`config.mk`:
```
export PLATFORM = ihp-sg13g2
export DESIGN_NAME = reg_file_sb
export DESIGN_NICKNAME = d
export VERILOG_FILES = /design/src/rtl/reg_file_sb.sv
export SDC_FILE = /design/constraint.sdc
export NUM_CORES = 2
export LEC_CHECK = 0
export ABC_AREA = 1
export BUFFER_PORTS_ARGS = -buffer_cell sg13g2_buf_2
export CELL_PAD_IN_SITES_DETAIL_PLACEMENT = 2
export CELL_PAD_IN_SITES_GLOBAL_PLACEMENT = 2
export CORE_MARGIN = 20
export CORE_UTILIZATION = 35
export CTS_BUF_LIST = sg13g2_buf_16
export DETAILED_ROUTE_END_ITERATION = 7
export PLACE_DENSITY_LB_ADDON = 0.15
export SYNTH_ARGS = -nofsm -noshare
export SYNTH_HDL_FRONTEND = slang
export SYNTH_HIERARCHICAL = 1
export SYNTH_SLANG_ARGS = --single-unit
```
`constraint.sdc`:
```
create_clock -name clk -period 78.7 [get_ports clk]
set_input_delay 23.61 -clock clk [delete_from_list [all_inputs] [get_ports clk]]
set_output_delay 23.61 -clock clk [all_outputs]
set_load 0.005 [all_outputs]
```
`src/rtl/reg_file_sb.sv`:
```
// Integer register file with NREAD combinational read ports, one write port,
// x0 hardwired to zero and a per-register busy scoreboard. Optional macro
// RF_BYPASS_EN forwards a same-cycle write to matching read ports.

module rf_rd_port #(
  parameter int XLEN = 32,
  parameter int NREG = 32,
  parameter int AW   = $clog2(NREG)
) (
  input  logic [AW-1:0]              addr,
  input  logic [NREG-1:0][XLEN-1:0]  regs,
  input  logic [NREG-1:0]            busy,
  input  logic                       byp_hit,
  input  logic [XLEN-1:0]            byp_data,
  input  logic                       byp_busy,
  output logic [XLEN-1:0]            data,
  output logic                       busy_o
);
  always_comb begin
    data   = '0;
    busy_o = 1'b0;
    if (byp_hit) begin
      data   = byp_data;
      busy_o = byp_busy;
    end else if (addr != '0) begin
      data   = regs[addr];
      busy_o = busy[addr];
    end
  end
endmodule

module reg_file_sb #(
  parameter int XLEN  = 32,
  parameter int NREG  = 32,
  parameter int NREAD = 2,
  parameter int AW    = $clog2(NREG)
) (
  input  logic                  clk,
  input  logic                  rst,
  input  logic [NREAD*AW-1:0]   rd_addr,
  output logic [NREAD*XLEN-1:0] rd_data,
  output logic [NREAD-1:0]      rd_busy,
  input  logic                  we,
  input  logic [AW-1:0]         wa,
  input  logic [XLEN-1:0]       wd,
  input  logic                  iss_valid,
  input  logic [AW-1:0]         iss_rd,
  output logic [AW:0]           busy_cnt
);
  logic [NREG-1:0][XLEN-1:0] regs_q, regs_d;
  logic [NREG-1:0]           busy_q, busy_d;
  logic [AW:0]               busy_cnt_q, busy_cnt_d;

  logic wr_ok, iss_ok, set_new, clr_new;

  always_comb begin
    wr_ok  = we && (wa != '0);
    iss_ok = iss_valid && (iss_rd != '0);
    // Counter tracks real 0->1 and 1->0 transitions; a set on the written
    // register wins, so that write does not count as a clear.
    set_new = iss_ok && !busy_q[iss_rd];
    clr_new = wr_ok && busy_q[wa] && !(iss_ok && (iss_rd == wa));

    regs_d = regs_q;
    busy_d = busy_q;
    if (wr_ok) begin
      regs_d[wa] = wd;
      busy_d[wa] = 1'b0;
    end
    if (iss_ok) busy_d[iss_rd] = 1'b1;

    busy_cnt_d = busy_cnt_q + {{AW{1'b0}}, set_new} - {{AW{1'b0}}, clr_new};
  end

  always_ff @(posedge clk or posedge rst) begin
    if (rst) begin
      regs_q     <= '0;
      busy_q     <= '0;
      busy_cnt_q <= '0;
    end else begin
      regs_q     <= regs_d;
      busy_q     <= busy_d;
      busy_cnt_q <= busy_cnt_d;
    end
  end

  assign busy_cnt = busy_cnt_q;

  for (genvar i = 0; i < NREAD; i++) begin : g_rd
    logic [AW-1:0] addr;
    logic          hit;
    assign addr = rd_addr[i*AW +: AW];
`ifdef RF_BYPASS_EN
    // Gated by rst so nothing leaks out while the file is held in reset.
    assign hit = !rst && we && (wa != '0) && (wa == addr);
`else
    assign hit = 1'b0;
`endif
    rf_rd_port #(.XLEN(XLEN), .NREG(NREG), .AW(AW)) u_port (
      .addr    (addr),
      .regs    (regs_q),
      .busy    (busy_q),
      .byp_hit (hit),
      .byp_data(wd),
      .byp_busy(iss_valid && (iss_rd == wa)),
      .data    (rd_data[i*XLEN +: XLEN]),
      .busy_o  (rd_busy[i])
    );
  end
endmodule
```
# Yosys cells after proc, flatten, opt, wreduce, memory -nomap -nowiden
# Cells that the tools add are included.
# Widths: inputs -> output; s select.
word_totals:
  out_inout_bits: 72
  regBits: 1062
  input_bits: 56
  wordCells: 85
classes:
  n_mux: 25
  n_eq_ne: 1
  add_sub_neg: 2
  magnitude_cmp: 6
  bitwise: 3
  n_reduce_logical: 14
ops:
  columns: ["op", "n"]
  rows:
  - ["$bwmux 1024", 1]
  - ["$bmux 32 s5", 2]
  - ["$mux 32", 7]
  - ["$demux 32 s5", 1]
  - ["$and 32x32->32", 1]
  - ["$not 32->32", 1]
  - ["$or 32x32->32", 1]
  - ["$lt 5x6->1 const B", 4]
  - ["$bmux 1 s5", 4]
  - ["$reduce_bool 5->1", 4]
  - ["$demux 1 s5", 2]
  - ["$ge 5x1->1 const B", 2]
  - ["$logic_and 1x1->1", 8]
  - ["$mux 1", 8]
  - ["$add 6x1->6", 1]
  - ["$sub 6x1->6", 1]
  - ["$eq 5x5->1", 1]
  - ["$logic_not 1->1", 2]

# Logic depth before layout (Yosys ltp)
logic_depth:
  word_depth: 9
  ltp_mapped: 21
  mapped_depth_nobuf: 20

# Cells and area by module
# The synthesis kept the hierarchy.
by_module_without_submodules:
  columns: ["module", "n_inst", "seq_area_each_um2", "area_per_inst_um2", "cells_per_inst"]
  rows:
  - ["reg_file_sb", 1, 50409.5, 73666.5, 3828]
  - ["rf_rd_port", 2, 0.0, 24432.7, 2867]

# Least setup slack after synthesis
# OpenSTA, ideal clock, no wires.
synth_timing:
  path_type: "input port to output port"
  startpoint: "input port rd_addr[3]"
  endpoint: "output port rd_data[24]"
  arrival_ns: 24.387
  required_ns: 55.090
  path_slack_ns: 30.703
  stages: 11
  n_path_buf: 3
  cell_sequence: "buf_8 -> nand2b_2 -> nor2_2 -> buf_16 -> buf_16 -> nand2_2 -> nand3_1 -> nor2_2 -> nand2_2 -> nand3_1 -> nand2_1"
synth_between:
  elab_chain_len: 3
  word_cells_on_any_way: 4
  cone_classes: "mux (3); reduce/logical (1)"
synth_lines:
  columns: ["item", "line", "source"]
  rows:
  - ["from (decl)", "40", "input logic [NREAD*AW-1:0] rd_addr,"]
  - ["$bmux 32 s5", "26", "data = regs[addr];"]
  - ["$mux 32 (not written as such)", "26", null]
  - ["$mux 32 *", "25", "end else if (addr != '0) begin"]
  - ["to (decl)", "41", "output logic [NREAD*XLEN-1:0] rd_data,"]
# Every way passes the cells marked *; elsewhere a longest branch is shown, timed or not. The select of a mux whose other input is x is not followed.

# Final worst setup path
layout_timing:
  startpoint: "input port rd_addr[2]"
  endpoint: "output port rd_data[27]"
# Same word-level chain as after synthesis.

==> results.json <==
{
  "synth-seq-cells": 1029,
  "final-seq-area_sq_um": 50400,
  "grtUsagemetal4_pct": 0.258,
  "hold_viol": 0,
  "finClkSkew_ps": 4.11,
  "antenna_left": 0,
  "multi_input_area_sq_um": 56900,
  "tightest_slew_ps": 903,
  "ctsHtreeMaxLevel": 5,
  "yosys_warnings": 5,
  "die_y_um": 632,
  "min_path_type": "register to register",
  "vias": 67000,
  "antenna_found_initial": 6,
  "ys_types": 29,
  "postLayoutCoreUtil_pct": 38.0,
  "ir_worst_vdd_mv": 0.490,
  "ctsResizeCount": 0,
  "rsz0062_at_grt": "false",
  "clock-sinks": 1029,
  "cp_slowest_stage_delay_ps": 320,
  "synth_area_sq_um": 123000,
  "path_common_cell": "buf_1",
  "fillers": 24600,
  "grt_pass1_vias": 69600,
  "tap_cells": 0,
  "die_area_sq_um": 399000,
  "setup_viol": 0,
  "drcViolationCount": 0,
  "numCtsBuffers": 178,
  "clockRootBuffer": "buf_16",
  "gp_congestion": 0.473,
  "p_leak_nw": 13700,
  "viasPerCell": 6.46,
  "fin_setup_tns_ps": 0,
  "worst-path-max-fanout": 8,
  "grt_pass1_wl_um": 603000,
  "grt_use_total_pct": 13.4,
  "clock.fmax_mhz": 19.9,
  "start_kind": "input pin",
  "grt_busiest_layer": "Metal2",
  "dpl.hpwl_um": 332000,
  "die_x_um": 632,
  "wirelength_um": 425000,
  "initial_core_util_pct": 35.4,
  "syn2layout_area_growth_pct": 7.45,
  "crit_required_ps": 55090,
  "slew_headroom_pct": 64.0,
  "critical_path_class": "input pin to output port",
  "period_needed_ps": 50320,
  "synthCells": 9562,
  "core.rowCount": 155,
  "worst_slack_ps": 28380,
  "cts_setup_buffers": 0,
  "cts_buffer_depth": 4,
  "io_buffers": 127,
  "drt_iter0_drc": 3580,
  "synth_area_leaders": "dfrbpq_1, nand2_1, nand3_1, a21oi_1, nor2_1",
  "grtUsagemetal3_pct": 21.6,
  "grt_overflow_total": 0,
  "nNetsFinal": 10400,
  "routedWlPerCell_um": 40.9,
  "outcome": "finished with violations",
  "max_cap_viol_count": 0,
  "drv_fanout": 1,
  "cp_slowest_cell": "buf_1",
  "yosysTopAreaCellShare_pct": 41.1,
  "grt_max_degree": 35,
  "ys.flop_type": "dfrbpq_1",
  "clk_latency_ps": 440,
  "violations": "fanout limit",
  "place_ws_ps": 28420,
  "antenna_cells": 0,
  "p_per_area_nw_per_um2": 13.0,
  "clkTransAtPathRegs_ps": 20,
  "slew_viol_final": 0,
  "layout-drive-gt1-share_pct": 5.54,
  "arrival_ps": 26710,
  "core-area_sq_um": 346000,
  "period_share_pct": 63.9,
  "yosysMostFrequentCell": "nand2_1",
  "synth_common_cells": "nand2_1, dfrbpq_1, nand3_1",
  "drt_first_pass_iters": 5,
  "path_cells": "buf_2 -> buf_1 -> buf_1 -> buf_1 -> buf_1 -> buf_1 -> buf_1 -> buf_1 -> buf_1 -> buf_1 -> nor2_1 -> nor2b_1 -> nand2_1 -> nand3_1 -> nand3_1 -> nand2_2 -> nand3_1 -> nand2_1 -> buf_2",
  "tritoncts": "done",
  "yosysTopAreaCell": "dfrbpq_1",
  "cts_hold_buf": 0,
  "syn_avg_cell_area_sq_um": 12.8,
  "use_metal2_pct": 32.7,
  "io_pins": 128,
  "synth_seq_area_share_pct": 41.1,
  "end_kind": "output port"
}
==> worst paths after layout <==
kind / startpoint / end / slack [ps] / depth (start not counted)
max: rd_addr[2] / rd_data[27] / 28380 / 19
max reg2reg: busy_q[30] / busy_cnt[4] / 76990 / 15
min reg2reg: regs_q[227] / regs_q[227] / 300 / 2
min in group asynchronous: rst / regs_q[767] / 23550 / 2
max in group asynchronous: rst / regs_q[847] / 52520 / 11
min: regs_q[227] / regs_q[227] / 300 / 2
==> registers in the layout, summed over array words and instances (netlist names) <==
name      cells
regs_q      992
busy_q       31
busy_cnt      6
==> metal layers <==
metal	part of all wire (%)	wire [um]
Metal2	53	224000
Metal3	45	189000
Metal4	2.7	11500
Metal5	0.014	60
==> power by group <==
part	switching [mW]	internal (mW)
combinational	0.158	0.110
sequential	0.0645	0.854
clock	0.182	0.332
total	0.405	1.30
==> logic make-up after synthesis <==
logic type	share of synthesized area [%]
buffers and inverters	12.4
XOR/XNOR	0.130
flip-flops	41.1
AO/OA/AOI/OAI	12.4
other	0.00592
AND/OR/NAND/NOR	33.9
==> cell usage in the layout, fill, tap and decap left out <==
cell type / instances
nand2_1: 1851
buf_1: 1234
dfrbpq_1: 1029
nand3_1: 1010
a21oi_1: 993
inv_1: 992
nor2_1: 971
nand2b_1: 753
o21ai_1: 684
nand2_2: 197
buf_16: 179
buf_2: 127
nand3b_1: 113
nor2b_1: 81
tielo: 68
nor2_2: 33
nor3_2: 11
nor3_1: 9
xnor2_1: 9
inv_2: 8
nor2b_2: 7
inv_4: 5
inv_8: 4
a21oi_2: 2
xor2_1: 2
nand2b_2: 2
nor4_1: 1
==> through the flow <==
stage                     power, mW  area [sq um]  instances  hold slack [ps]
after floorplan                1.15        123000       9629              274
after global placement         1.17        124000      10200              285
after detailed placement       1.19        124000      10200              290
after CTS                      1.70        132000      10400              298
after global routing           1.77        132000      10400              314
final                          1.71        132000      10400              301
==> final cells by class <==
class / instances / area share, %
repair buffers: 1361 / 7.68
clock inverters: 1 / 0.00827
multi-input cells: 6729 / 43.3
inverters: 1008 / 4.23
tie cells: 68 / 0.375
clock buffers: 179 / 6.17
flip-flops and latches: 1029 / 38.3
==> critical path, delay by kind of cell <==
kind | cells | cell delay (ps)
AND/OR/NAND/NOR | 8 | 880
buffers and inverters | 11 | 2210
Power figures use the tool's default switching activity.
